### src/rtl/dram_dq_rdfifo_lane_if.sv
// Handshake and data bundle between the DQ pad capture, the read lane
// and the DRAM controller read port.
interface dram_dq_rdfifo_lane_if #(
    parameter int DQ_W  = 4,
    parameter int PTR_W = 3,
    parameter int LAT_W = 3
);
    logic             channel_disabled;
    logic             burst_length_four;
    logic [LAT_W-1:0] rd_lat;
    logic             dqs_read;
    logic [DQ_W-1:0]  cap_pos;
    logic [DQ_W-1:0]  cap_neg;
    logic             rd_pop;
    logic             clr_err;
    logic [DQ_W-1:0]  io_dram_data_in;
    logic [DQ_W-1:0]  io_dram_data_in_hi;
    logic             rd_valid;
    logic             fifo_empty;
    logic             fifo_full;
    logic [PTR_W:0]   fifo_level;
    logic             burst_done;
    logic             overflow;
    logic             burst_err;

    modport master (
        output channel_disabled, burst_length_four, rd_lat, dqs_read,
        output cap_pos, cap_neg, rd_pop, clr_err,
        input  io_dram_data_in, io_dram_data_in_hi, rd_valid,
        input  fifo_empty, fifo_full, fifo_level,
        input  burst_done, overflow, burst_err
    );

    modport slave (
        input  channel_disabled, burst_length_four, rd_lat, dqs_read,
        input  cap_pos, cap_neg, rd_pop, clr_err,
        output io_dram_data_in, io_dram_data_in_hi, rd_valid,
        output fifo_empty, fifo_full, fifo_level,
        output burst_done, overflow, burst_err
    );
endinterface

### src/rtl/dram_dq_rdfifo_lane.sv
// DRAM DQ read-capture lane: waits the read latency, captures BL4/BL8
// DDR beat pairs into a pointer FIFO and returns them on controller pops.
module dram_dq_rdfifo_lane #(
    parameter int DQ_W  = 4,
    parameter int DEPTH = 8,
    parameter int PTR_W = 3,
    parameter int LAT_W = 3
) (
    input logic rclk,
    input logic arst_l,
    dram_dq_rdfifo_lane_if.slave bus
);
    typedef enum logic [1:0] {
        S_IDLE,
        S_WAIT,
        S_CAPTURE
    } state_t;

    localparam logic [LAT_W-1:0] LAT_ONE = 1;

    state_t           state, state_n;
    logic [LAT_W-1:0] lat_cnt, lat_cnt_n;
    logic [1:0]       beat_cnt, beat_cnt_n;
    logic             bl4_q, bl4_n;
    logic             done_n;
    logic             done_q;

    logic [PTR_W:0]   wptr, rptr;
    logic [2*DQ_W-1:0] mem [DEPTH];
    logic [DQ_W-1:0]  data_pos, data_neg;
    logic             valid_q;
    logic             ovf_q, berr_q;

    logic empty, full, off;
    logic push, do_push, do_pop, drop, last_beat, bad_read;

    assign off       = bus.channel_disabled;
    assign empty     = (wptr == rptr);
    assign full      = (wptr[PTR_W] != rptr[PTR_W]) &&
                       (wptr[PTR_W-1:0] == rptr[PTR_W-1:0]);
    assign do_pop    = bus.rd_pop && !empty && !off;
    assign push      = (state == S_CAPTURE) && !off;
    assign do_push   = push && (!full || do_pop);
    assign drop      = push && full && !do_pop;
    assign last_beat = (beat_cnt == (bl4_q ? 2'd1 : 2'd3));
    assign bad_read  = bus.dqs_read && (state != S_IDLE) && !off;

    // Burst sequencing: latency countdown, then one capture per cycle.
    always_comb begin
        state_n    = state;
        lat_cnt_n  = lat_cnt;
        beat_cnt_n = beat_cnt;
        bl4_n      = bl4_q;
        done_n     = 1'b0;
        if (off) begin
            state_n    = S_IDLE;
            lat_cnt_n  = '0;
            beat_cnt_n = '0;
        end else begin
            unique case (state)
                S_IDLE: begin
                    if (bus.dqs_read) begin
                        bl4_n      = bus.burst_length_four;
                        lat_cnt_n  = bus.rd_lat;
                        beat_cnt_n = '0;
                        state_n    = (bus.rd_lat != '0) ? S_WAIT : S_CAPTURE;
                    end
                end
                S_WAIT: begin
                    lat_cnt_n = lat_cnt - LAT_ONE;
                    if (lat_cnt == LAT_ONE) begin
                        state_n = S_CAPTURE;
                    end
                end
                S_CAPTURE: begin
                    beat_cnt_n = beat_cnt + 2'd1;
                    if (last_beat) begin
                        state_n    = S_IDLE;
                        beat_cnt_n = '0;
                        done_n     = 1'b1;
                    end
                end
                default: state_n = S_IDLE;
            endcase
        end
    end

    // Burst sequencer state.
    always_ff @(posedge rclk or negedge arst_l) begin
        if (!arst_l) begin
            state    <= S_IDLE;
            lat_cnt  <= '0;
            beat_cnt <= '0;
            bl4_q    <= 1'b0;
            done_q   <= 1'b0;
        end else begin
            state    <= state_n;
            lat_cnt  <= lat_cnt_n;
            beat_cnt <= beat_cnt_n;
            bl4_q    <= bl4_n;
            done_q   <= done_n;
        end
    end

    // FIFO pointers; the extra MSB separates full from empty.
    always_ff @(posedge rclk or negedge arst_l) begin
        if (!arst_l) begin
            wptr <= '0;
            rptr <= '0;
        end else if (off) begin
            wptr <= '0;
            rptr <= '0;
        end else begin
            if (do_push) wptr <= wptr + 1'b1;
            if (do_pop)  rptr <= rptr + 1'b1;
        end
    end

    // Beat-pair storage, neg beat in the upper half.
    always_ff @(posedge rclk) begin
        if (do_push) begin
            mem[wptr[PTR_W-1:0]] <= {bus.cap_neg, bus.cap_pos};
        end
    end

    // Registered read port; data holds when nothing is popped.
    always_ff @(posedge rclk or negedge arst_l) begin
        if (!arst_l) begin
            data_pos <= '0;
            data_neg <= '0;
            valid_q  <= 1'b0;
        end else begin
            valid_q <= do_pop;
            if (do_pop) begin
                {data_neg, data_pos} <= mem[rptr[PTR_W-1:0]];
            end
        end
    end

    // Sticky error flags; a new error beats a same-cycle clear.
    always_ff @(posedge rclk or negedge arst_l) begin
        if (!arst_l) begin
            ovf_q  <= 1'b0;
            berr_q <= 1'b0;
        end else begin
            ovf_q  <= drop     || (ovf_q  && !bus.clr_err);
            berr_q <= bad_read || (berr_q && !bus.clr_err);
        end
    end

    assign bus.io_dram_data_in    = data_pos;
    assign bus.io_dram_data_in_hi = data_neg;
    assign bus.rd_valid           = valid_q;
    assign bus.fifo_empty         = empty;
    assign bus.fifo_full          = full;
    assign bus.fifo_level         = wptr - rptr;
    assign bus.burst_done         = done_q;
    assign bus.overflow           = ovf_q;
    assign bus.burst_err          = berr_q;
endmodule

### src/flat_wrapper.sv
// flat-port wrapper written by rule: the top's interface ports become plain ports
module dram_dq_rdfifo_lane_flat 
#(
    parameter int DQ_W  = 4,
    parameter int DEPTH = 8,
    parameter int PTR_W = 3,
    parameter int LAT_W = 3
)
  (rclk, arst_l, bus_channel_disabled, bus_burst_length_four, bus_rd_lat, bus_dqs_read, bus_cap_pos, bus_cap_neg, bus_rd_pop, bus_clr_err, bus_io_dram_data_in, bus_io_dram_data_in_hi, bus_rd_valid, bus_fifo_empty, bus_fifo_full, bus_fifo_level, bus_burst_done, bus_overflow, bus_burst_err);
  dram_dq_rdfifo_lane_if #(.DQ_W(DQ_W), .PTR_W(PTR_W), .LAT_W(LAT_W)) bus_i ();
  input logic rclk;
  input logic arst_l;
  input wire logic [$bits(bus_i.channel_disabled)-1:0] bus_channel_disabled;
  input wire logic [$bits(bus_i.burst_length_four)-1:0] bus_burst_length_four;
  input wire logic [$bits(bus_i.rd_lat)-1:0] bus_rd_lat;
  input wire logic [$bits(bus_i.dqs_read)-1:0] bus_dqs_read;
  input wire logic [$bits(bus_i.cap_pos)-1:0] bus_cap_pos;
  input wire logic [$bits(bus_i.cap_neg)-1:0] bus_cap_neg;
  input wire logic [$bits(bus_i.rd_pop)-1:0] bus_rd_pop;
  input wire logic [$bits(bus_i.clr_err)-1:0] bus_clr_err;
  output wire logic [$bits(bus_i.io_dram_data_in)-1:0] bus_io_dram_data_in;
  output wire logic [$bits(bus_i.io_dram_data_in_hi)-1:0] bus_io_dram_data_in_hi;
  output wire logic [$bits(bus_i.rd_valid)-1:0] bus_rd_valid;
  output wire logic [$bits(bus_i.fifo_empty)-1:0] bus_fifo_empty;
  output wire logic [$bits(bus_i.fifo_full)-1:0] bus_fifo_full;
  output wire logic [$bits(bus_i.fifo_level)-1:0] bus_fifo_level;
  output wire logic [$bits(bus_i.burst_done)-1:0] bus_burst_done;
  output wire logic [$bits(bus_i.overflow)-1:0] bus_overflow;
  output wire logic [$bits(bus_i.burst_err)-1:0] bus_burst_err;
  assign bus_i.channel_disabled = bus_channel_disabled;
  assign bus_i.burst_length_four = bus_burst_length_four;
  assign bus_i.rd_lat = bus_rd_lat;
  assign bus_i.dqs_read = bus_dqs_read;
  assign bus_i.cap_pos = bus_cap_pos;
  assign bus_i.cap_neg = bus_cap_neg;
  assign bus_i.rd_pop = bus_rd_pop;
  assign bus_i.clr_err = bus_clr_err;
  assign bus_io_dram_data_in = bus_i.io_dram_data_in;
  assign bus_io_dram_data_in_hi = bus_i.io_dram_data_in_hi;
  assign bus_rd_valid = bus_i.rd_valid;
  assign bus_fifo_empty = bus_i.fifo_empty;
  assign bus_fifo_full = bus_i.fifo_full;
  assign bus_fifo_level = bus_i.fifo_level;
  assign bus_burst_done = bus_i.burst_done;
  assign bus_overflow = bus_i.overflow;
  assign bus_burst_err = bus_i.burst_err;
  dram_dq_rdfifo_lane #(.DQ_W(DQ_W), .DEPTH(DEPTH), .PTR_W(PTR_W), .LAT_W(LAT_W)) u_core (.rclk(rclk), .arst_l(arst_l), .bus(bus_i));
endmodule
### config.mk
export PLATFORM = asap7
export DESIGN_NAME = dram_dq_rdfifo_lane_flat
export DESIGN_NICKNAME = d
export VERILOG_FILES = /design/src/rtl/dram_dq_rdfifo_lane_if.sv /design/src/rtl/dram_dq_rdfifo_lane.sv /design/src/flat_wrapper.sv
export SDC_FILE = /design/constraint.sdc
export NUM_CORES = 1
export LEC_CHECK = 0
export BUFFER_PORTS_ARGS = -buffer_cell BUFx3_ASAP7_75t_R
export CAP_MARGIN = 30
export CORE_MARGIN = 2.5
export CORE_UTILIZATION = 35
export CORNER = WC
export DETAILED_ROUTE_END_ITERATION = 8
export PLACE_DENSITY = 0.52
export SLEW_MARGIN = 25
export SYNTH_ARGS = -nofsm -noshare
export SYNTH_HDL_FRONTEND = slang
export SYNTH_SLANG_ARGS = --single-unit
### constraint.sdc
# times in ps, capacitances in fF
create_clock -name rclk -period 1210 [get_ports rclk]
set_clock_uncertainty 5 [all_clocks]
set_input_delay 302.5 -clock rclk [delete_from_list [all_inputs] [get_ports rclk]]
set_output_delay 302.5 -clock rclk [all_outputs]
set_load 5 [all_outputs]
==> run_results.csv, run 1 <==
group,metric,value,unit
outcome,outcome,"finished, final reports clean",
worst_setup_path,worstPathCellList,"INVx1 > FAx1 > FAx1 > XNOR2x2 > BUFx3",
synthesis,post-synth-top-area-cell,"DFFHQNx1",
pwr,p_leak,830,nW
layout,stdcell_count,654,
worst_setup_path,timing.rr.start,"u_core.rptr[1]$_DFFE_PN0P_",
route,drc,0,
place,port_buffers,35,
clock_network,cts_buffers,9,
worst_setup_path,start_kind,"register",
clock_network,cts_tree,"built",
place,finalWeightedCongestion,0.544,
worst_setup_path,worst_ep_required_time,903,ps
timing,setup_viol,0,
timing,drv_slew,0,
die,die_h,19.0,um
route,drt_first_pass_iters,3,
worst_setup_path,worstPathArrival,510,ps
worst_setup_path,critPathMaxStageDelay,142,ps
layout,finalNetCount,567,
die,io_pins,36,
worst_setup_path,cp_common_cell,"FAx1",
grt,grt_first_pass_wirelength,2.07,mm
clock_network,htree_levels,3,
timing,hold_viol,0,
flow_run,drv_cap,0,
route,wl_per_cell,2.04,um
clock_network,postCtsSetupRepairBufs,0,
timing,fmax,1.22,GHz
synthesis,synth-seq-cells,92,
layout,antenna_cells,0,
worst_setup_path,critPathCaptureType,"output port",
synthesis,async_flop_share,0.304,
die,initial_core_util,0.358,
synthesis,synth_top_cell_area_share,0.272,
grt,grt_use_total,0.0447,
route,drt_wl_total,1.34,mm
clock_network,clock_latency,96,ps
grt,overflow,0,
timing,min_period,818,ps
layout,area_growth,7.92,%
clock_network,root_buffer,"BUFx4",
synthesis,ys.flop_type,"DFFHQNx1",
route,viasPerCell,6.63,
grt,grt_start_max_net_pins,70,
route,routed-via-count,4335,
worst_setup_path,r2r_cells,6,
pwr,powerDensity,2670,nW/um2
grt,grt_pass1_vias,3708,
synthesis,synth.most_common_cell,"NAND2x1",
synthesis,yosys-top-cells-count,"106 x NAND2x1, 65 x OA21x2, 64 x DFFHQNx1",
timing,fin_crit_sh,0.676,
worst_setup_path,reg2reg_slack,627,ps
clock_network,cts.sinks,92,
timing,rsz0062_at_grt,"no",
clock_network,cts_resized,0,
place,dp.cells,634,
worst_setup_path,crit_path_max_fanout,7,
synthesis,seq_area_frac_synth,0.427,
layout,drive_above_1_share,0.335,
worst_setup_path,startpoint,"u_core.wptr[1]$_DFFE_PN0P_",
timing,setup_tns,0,ps
synthesis,syn_avg_cell_area,0.137,um2
worst_setup_path,crit_end,"bus_fifo_level[3]",
synthesis,postSynthCellCount,502,
route,drt_first_iter_violations,81,
synthesis,ys_types,36,
pwr,vdd_drop_max,0.000721,V
worst_setup_path,crit_type,"register to output port",
die,row_count,51,
route,ant_nets,0,
die,die_w,19.0,um
synthesis,yosys_warnings,1,
timing,worst_pin_slew,227,ps
worst_setup_path,crit_slowest_cell,"DFFASRHQNx1",
min_path,hold_class,"register to register",
clock_network,path_clk_slew,41,ps
place,hpwlAfterDp,925,um
die,die_area,361,um2
synthesis,yosys-top-cells-area,"DFFHQNx1 27%, DFFASRHQNx1 15%, NAND2x1 14%, OA21x2 9.7%, OA211x2 5.6%",
timing,slew_headroom,0.290,
clock_network,clockBufferDepth,2,
worst_setup_path,reg2reg_to,"u_core.wptr[3]$_DFFE_PN0P_",
clock_network,hold_buffers,0,
synthesis,syn_area,68.6,um2
die,coreArea,192,um2
worst min path at each step:
stage | endpoint | slack [ps] | startpoint | cells past startpoint
final | u_core.mem[6][6]$_DFFE_PP_ | 92 | u_core.mem[6][6]$_DFFE_PP_ | 2
after global routing | u_core.mem[4][6]$_DFFE_PP_ | 95 | u_core.mem[4][6]$_DFFE_PP_ | 2
after global placement | u_core.mem[3][7]$_DFFE_PP_ | 93 | u_core.mem[3][7]$_DFFE_PP_ | 2
after CTS | u_core.mem[6][6]$_DFFE_PP_ | 93 | u_core.mem[6][6]$_DFFE_PP_ | 2
after floorplan | u_core.mem[7][7]$_DFFE_PP_ | 90 | u_core.mem[7][7]$_DFFE_PP_ | 2
after detailed placement | u_core.mem[2][7]$_DFFE_PP_ | 93 | u_core.mem[2][7]$_DFFE_PP_ | 2
cells by family (layout without fill, tap and decap cells):
kind of cell,Yosys count,count (layout),share of synthesized area
buf+inv,97,120,0.109
simple gates,165,165,0.219
flops,92,92,0.427
xor+xnor,12,12,0.0289
fa+ha+maj,2,2,0.00595
compound gates,133,133,0.210
other cells,1,28,0.000637
cell usage in the layout, fill, tap and decap left out, types with 3 or more instances in the layout:
cell         netlist  final
TIEHIx1            1     28
BUFx3              2     37
DFFASRHQNx1       28     28
BUFx4              0      9
BUFx4f             0      6
AND4x1             4      4
OA21x2            65     65
AND3x1             5      5
OR4x1             14     14
NAND2x1          106    106
OAI21x1            4      4
AND2x2            10     10
INVx3              1      3
XNOR2x2            4      4
XNOR2x1            3      3
INVx1             59     59
NOR2x1            12     12
AO32x1             4      4
OR3x1              6      6
DFFHQNx1          64     64
XOR2x2             4      4
AO21x1            20     20
OA211x2           33     33
AO211x2            3      3
routing by layer:
layer | global-route usage | wire (um) | share of wire
M2 | 0.113 | 628 | 0.47
M5 | 0.00901 | 22 | 0.016
M3 | 0.0787 | 593 | 0.44
M6 | 0 | 0 | 0
M4 | 0.0183 | 91 | 0.068
M7 | 0 | 0 | 0
critical path: cells and delay by family, from the launching register on:
kind       cells  cell delay (ps)
flops          1              142
buf+inv        2               98
xor+xnor       1               68
fa+ha+maj      2              106
final cells by class:
type	count	area, um2
clock inverter	2	0.146
multi-input combinational	312	31.8
tap	102	2.97
sequential	92	29.3
clock buffer	14	1.84
fill	959	118
inverter	60	2.65
timing repair buffer	44	4.14
tie	28	1.22
sequential cells by signal, summed over array words and instances, names as in the netlist:
register	flops
u_core.beat_cnt	2
u_core.bl4_q	1
u_core.bus.burst_done	1
u_core.bus.burst_err	1
u_core.bus.io_dram_data_in	4
u_core.bus.io_dram_data_in_hi	4
u_core.bus.overflow	1
u_core.bus.rd_valid	1
u_core.lat_cnt	3
u_core.mem	64
u_core.rptr	4
u_core.state	2
u_core.wptr	4
power by group:
group,total [mW],internal [mW],leakage [nW],switching (mW)
Combinational,0.0602,0.0314,526,0.0283
Clock,0.0463,0.0229,35.4,0.0233
Sequential,0.0915,0.0812,269,0.00999
Total,0.198,0.136,830,0.0617
stage by stage:
step | util | hold slack [ps] | worst slack (ps) | area, um2 | power (mW)
2_1_floorplan | - | 89.6 | 490 | 69.8 | 0.142
3_3_place_gp | 0.371 | 92.8 | 483 | 71.1 | 0.154
3_5_place_dp | 0.373 | 92.6 | 473 | 71.6 | 0.155
4_1_cts | 0.384 | 92.7 | 381 | 73.6 | 0.200
5_1_grt | 0.386 | 95.5 | 360 | 74.1 | 0.206
6_report | 0.386 | 92.0 | 392 | 74.1 | 0.198
Power figures use the tool's default switching activity.
==> run 2, diff against run 1 <==
Clock period 1210 ps to 820 ps, I/O delays scaled along.
==> run_results.csv, run 2 (synthesis gave the netlist of run 1 again) <==
group,metric,value,unit
outcome,outcome,"finished, final reports clean",
pwr,switching_share,0.314,
worst_setup_path,timing.rr.start,"u_core.wptr[2]$_DFFE_PN0P_",
clock_network,postCtsSetupRepairBufs,0,
layout,finalNetCount,569,
clock_network,cts.sinks,92,
worst_setup_path,crit_end,"bus_fifo_level[3]",
grt,overflow,0,
clock_network,cts_buffers,9,
clock_network,cts_resized,0,
pwr,p_seq_frac,0.465,
place,hpwlAfterDp,949,um
layout,drive_above_1_share,0.338,
timing,rsz0062_at_grt,"no",
place,finalWeightedCongestion,0.547,
pwr,p_int,0.198,mW
timing,worst_pin_slew,216,ps
worst_setup_path,critPathCaptureType,"output port",
die,io_pins,36,
place,port_buffers,35,
route,ant_nets,0,
route,drt-m2-wl,623,um
pwr,p_clk_frac,0.229,
timing,drv_slew,0,
worst_setup_path,r2r_cells,5,
timing,setup_ws,105,ps
timing,fin_crit_sh,0.872,
route,wl_per_cell,2.06,um
pwr,p_comb_frac,0.306,
die,die_area,361,um2
layout,final_cell_area,74.3,um2
worst_setup_path,start_kind,"register",
worst_setup_path,reg2reg_slack,280,ps
grt,grt_first_pass_wirelength,2.10,mm
place,dp.cells,634,
layout,antenna_cells,0,
route,wl_m3,615,um
layout,largest_register_ffs,64,
route,drt_first_pass_iters,4,
route,drt_wl_total,1.35,mm
layout,mostFrequentLayoutCell,"NAND2x1",
grt,grt_pass1_vias,3814,
grt,grt_use_total,0.0452,
die,die_w,19.0,um
route,routed-via-count,4295,
die,die_h,19.0,um
clock_network,htree_levels,3,
timing,hold_viol,0,
pwr,vdd_drop_max,0.00122,V
pwr,powerDensity,3900,nW/um2
die,row_count,51,
clock_network,hold_buffers,0,
clock_network,clockBufferDepth,2,
pwr,p_total,0.290,mW
grt,grt_start_max_net_pins,68,
pwr,p_leak,835,nW
worst_setup_path,crit_type,"register to output port",
clock_network,root_buffer,"BUFx4",
clock_network,cts_tree,"built",
worst_setup_path,crit_path_max_fanout,7,
worst_setup_path,reg2reg_to,"u_core.wptr[3]$_DFFE_PN0P_",
min_path,hold_class,"register to register",
clock_network,clock_latency,95,ps
route,drt_first_iter_violations,54,
layout,final_cell_mix,"106 x NAND2x1, 65 x OA21x2, 64 x DFFHQNx1",
worst_setup_path,worst_ep_required_time,610,ps
route,drc,0,
place,placed_cell_area,71.6,um2
clock_network,path_clk_slew,40,ps
layout,stdcell_count,656,
timing,min_period,715,ps
pwr,p_sw,0.0912,mW
route,viasPerCell,6.55,
timing,fmax,1.40,GHz
worst_setup_path,startpoint,"u_core.wptr[1]$_DFFE_PN0P_",
route,route.m4.wl,86,um
flow_run,drv_cap,0,
place,dp_slack,185,ps
timing,setup_viol,0,
worst_setup_path,worstPathArrival,505,ps
timing,setup_tns,0,ps
die,initial_core_util,0.358,
die,coreArea,192,um2
timing,slew_headroom,0.325,
layout,area_growth,8.24,%
-- run 2: cell count changes in the layout (fill, tap and decap cells not counted) --
cell / change
BUFx2: -1
BUFx24: -1
BUFx3: -2
BUFx4f: +3
BUFx8: +3
INVx3: -1
INVx5: +1
-- run 2: worst max-delay path, stage by stage (launching register included) --
cell	delay (ps)
DFFASRHQNx1	142
INVx1	63
FAx1	54
FAx1	46
XNOR2x2	68
BUFx3	36
-- run 2: layer usage --
metal,part of all wire,track usage
M7,0,0
M3,0.46,0.0840
M4,0.064,0.0183
M6,0,0
M5,0.018,0.00879
M2,0.46,0.109
-- run 2: cell type report --
type                            instances  area (um2)
Clock buffer                           14        1.76
Clock inverter                          2       0.175
Fill cell                             937         118
Inverter                               60        2.65
Multi-Input combinational cell        312        31.8
Sequential cell                        92        29.3
Tap cell                              102        2.97
Tie cell                               28        1.22
Timing Repair Buffer                   46        4.40
-- run 2: how the worst min path moves through the flow --
stage                                     from                         end  cells past startpoint
floorplan           u_core.mem[7][7]$_DFFE_PP_  u_core.mem[7][7]$_DFFE_PP_                      2
global placement    u_core.mem[2][7]$_DFFE_PP_  u_core.mem[2][7]$_DFFE_PP_                      2
detailed placement  u_core.mem[2][5]$_DFFE_PP_  u_core.mem[2][5]$_DFFE_PP_                      2
CTS                 u_core.mem[6][3]$_DFFE_PP_  u_core.mem[6][3]$_DFFE_PP_                      2
global route        u_core.mem[2][0]$_DFFE_PP_  u_core.mem[2][0]$_DFFE_PP_                      2
finish              u_core.mem[2][5]$_DFFE_PP_  u_core.mem[2][5]$_DFFE_PP_                      2
-- run 2: per-stage QoR --
step / util / hold slack, ps
finish: 0.387 / 92.2
global route: 0.387 / 94.1
CTS: 0.383 / 92.4
detailed placement: 0.373 / 91.8
global placement: 0.371 / 92.6
floorplan: - / 89.6
-- run 2: power by group through the flow --
stage	Combinational, mW	Clock [mW]	Sequential [mW]
6_report	0.0889	0.0663	0.135
5_1_grt	0.0939	0.0710	0.136
4_1_cts	0.0900	0.0676	0.135
3_5_place_dp	0.0895	0	0.138
3_3_place_gp	0.0888	0	0.138
2_1_floorplan	0.0731	0	0.136
==> run 3, diff against run 2 <==
Settings changed: CORE_ASPECT_RATIO set to 0.5.
==> run_results.csv, run 3 (synthesis gave the netlist of run 1 again) <==
group,metric,value,unit
pwr,p_leak,837,nW
layout,area_growth,6.97,%
grt,grt_use_total,0.0444,
timing,rsz0062_at_grt,"no",
clock_network,root_buffer,"BUFx4",
timing,setup_tns,0,ps
timing,drv_slew,0,
worst_setup_path,worst_ep_required_time,610,ps
clock_network,clockBufferDepth,2,
timing,worst_pin_slew,216,ps
clock_network,cts_tree,"built",
worst_setup_path,start_kind,"register",
pwr,powerDensity,4070,nW/um2
min_path,hold_class,"register to register",
outcome,outcome,"finished, final reports clean",
timing,fmax,1.38,GHz
layout,fill_cells,948,
die,die_area,370,um2
pwr,vdd_drop_max,0.00119,V
worst_setup_path,crit_type,"register to output port",
clock_network,cts.sinks,92,
grt,grt_first_pass_wirelength,2.07,mm
timing,holdWs,92.2,ps
route,wl_per_cell,2.18,um
clock_network,hold_buffers,0,
grt,overflow,0,
grt,grt_start_max_net_pins,67,
place,dp.cells,602,
die,row_count,35,
layout,mostFrequentLayoutCell,"NAND2x1",
grt,grt_pass1_vias,3737,
timing,setup_viol,0,
flow_run,drv_cap,0,
timing,hold_viol,0,
place,port_buffers,35,
timing,min_period,724,ps
clock_network,htree_levels,3,
layout,largest_register_ffs,64,
clock_network,cts_resized,0,
layout,stdcell_count,622,
worst_setup_path,critPathCaptureType,"output port",
timing,slew_headroom,0.326,
clock_network,postCtsSetupRepairBufs,0,
worst_setup_path,worstPathArrival,514,ps
clock_network,cts_buffers,9,
worst_setup_path,crit_path_max_fanout,9,
die,die_w,24.8,um
layout,final_util,0.393,
place,hpwlAfterDp,947,um
layout,drive_above_1_share,0.335,
route,drt_first_iter_violations,98,
route,drt_first_pass_iters,4,
timing,fin_crit_sh,0.882,
route,drt_wl_total,1.36,mm
die,io_pins,36,
die,initial_core_util,0.367,
route,drc,0,
layout,finalNetCount,567,
route,ant_nets,0,
clock_network,path_clk_slew,45,ps
route,routed-via-count,4336,
layout,antenna_cells,0,
route,viasPerCell,6.97,
pwr,p_total,0.299,mW
place,finalWeightedCongestion,0.530,
die,coreArea,187,um2
layout,final_cell_mix,"106 x NAND2x1, 65 x OA21x2, 64 x DFFHQNx1",
clock_network,clock_latency,98,ps
die,die_h,14.9,um
[run 3: cell count changes in the layout (fill, tap and decap cells not counted)]
| cell | previous run | this run |
|---|---|---|
| BUFx8 | 3 | 0 |
| BUFx3 | 35 | 37 |
| BUFx6f | 2 | 3 |
| BUFx4f | 9 | 4 |
| INVx5 | 1 | 2 |
| BUFx24 | 0 | 2 |
| BUFx10 | 1 | 0 |
| BUFx2 | 0 | 1 |
[run 3: path summary, 6_finish.rpt]
check | start | to | slack (ps) | depth (start not counted)
hold / removal | u_core.mem[6][0]$_DFFE_PP_ | u_core.mem[6][0]$_DFFE_PP_ | 92 | 2
max in group asynchronous | arst_l | u_core.wptr[0]$_DFFE_PN0P_ | 657 | 1
setup / recovery | u_core.rptr[0]$_DFFE_PN0P_ | bus_fifo_level[3] | 96 | 6
hold reg to reg | u_core.mem[6][0]$_DFFE_PP_ | u_core.mem[6][0]$_DFFE_PP_ | 92 | 2
min in group asynchronous | arst_l | u_core.bus.rd_valid$_DFF_PN0_ | 111 | 1
setup reg to reg | u_core.state[0]$_DFFE_PN0P_ | u_core.mem[0][6]$_DFFE_PP_ | 275 | 7
[run 3: area by class of cell]
type	instances	area [um2]	area share
Multi-Input combinational cell	312	31.8	0.433
Tap cell	70	2.04	0.0278
Tie cell	28	1.22	0.0167
Sequential cell	92	29.3	0.399
Clock inverter	3	0.277	0.00377
Clock buffer	13	1.98	0.0270
Inverter	60	2.65	0.0361
Timing Repair Buffer	44	4.14	0.0564
[run 3: worst max-delay path, cell delays in order, from the launching register on]
cell,delay [ps]
DFFASRHQNx1,140
INVx1,45
NAND2x1,33
FAx1,43
FAx1,46
XNOR2x2,69
BUFx3,37
[run 3: routing by layer]
layer,vias up,routed length (um),GRT usage
M5,0,32,0.0102
M2,2421,616,0.109
M6,0,0,0
M4,33,126,0.0239
M1,1700,-,-
M3,182,578,0.0756
M7,-,0,0
[run 3: metrics by stage]
stage	cell area [um2]	worst slack (ps)
2_1_floorplan	69.8	198
3_3_place_gp	70.2	188
3_5_place_dp	70.7	180
4_1_cts	73.0	95.1
5_1_grt	73.4	66.2
6_report	73.4	96.4
[run 3: where the power goes]
part	total, mW	switching, mW	internal (mW)
Clock	0.0759	0.0369	0.0389
Combinational	0.0879	0.0411	0.0463
Sequential	0.135	0.0148	0.120
Total	0.299	0.0928	0.205
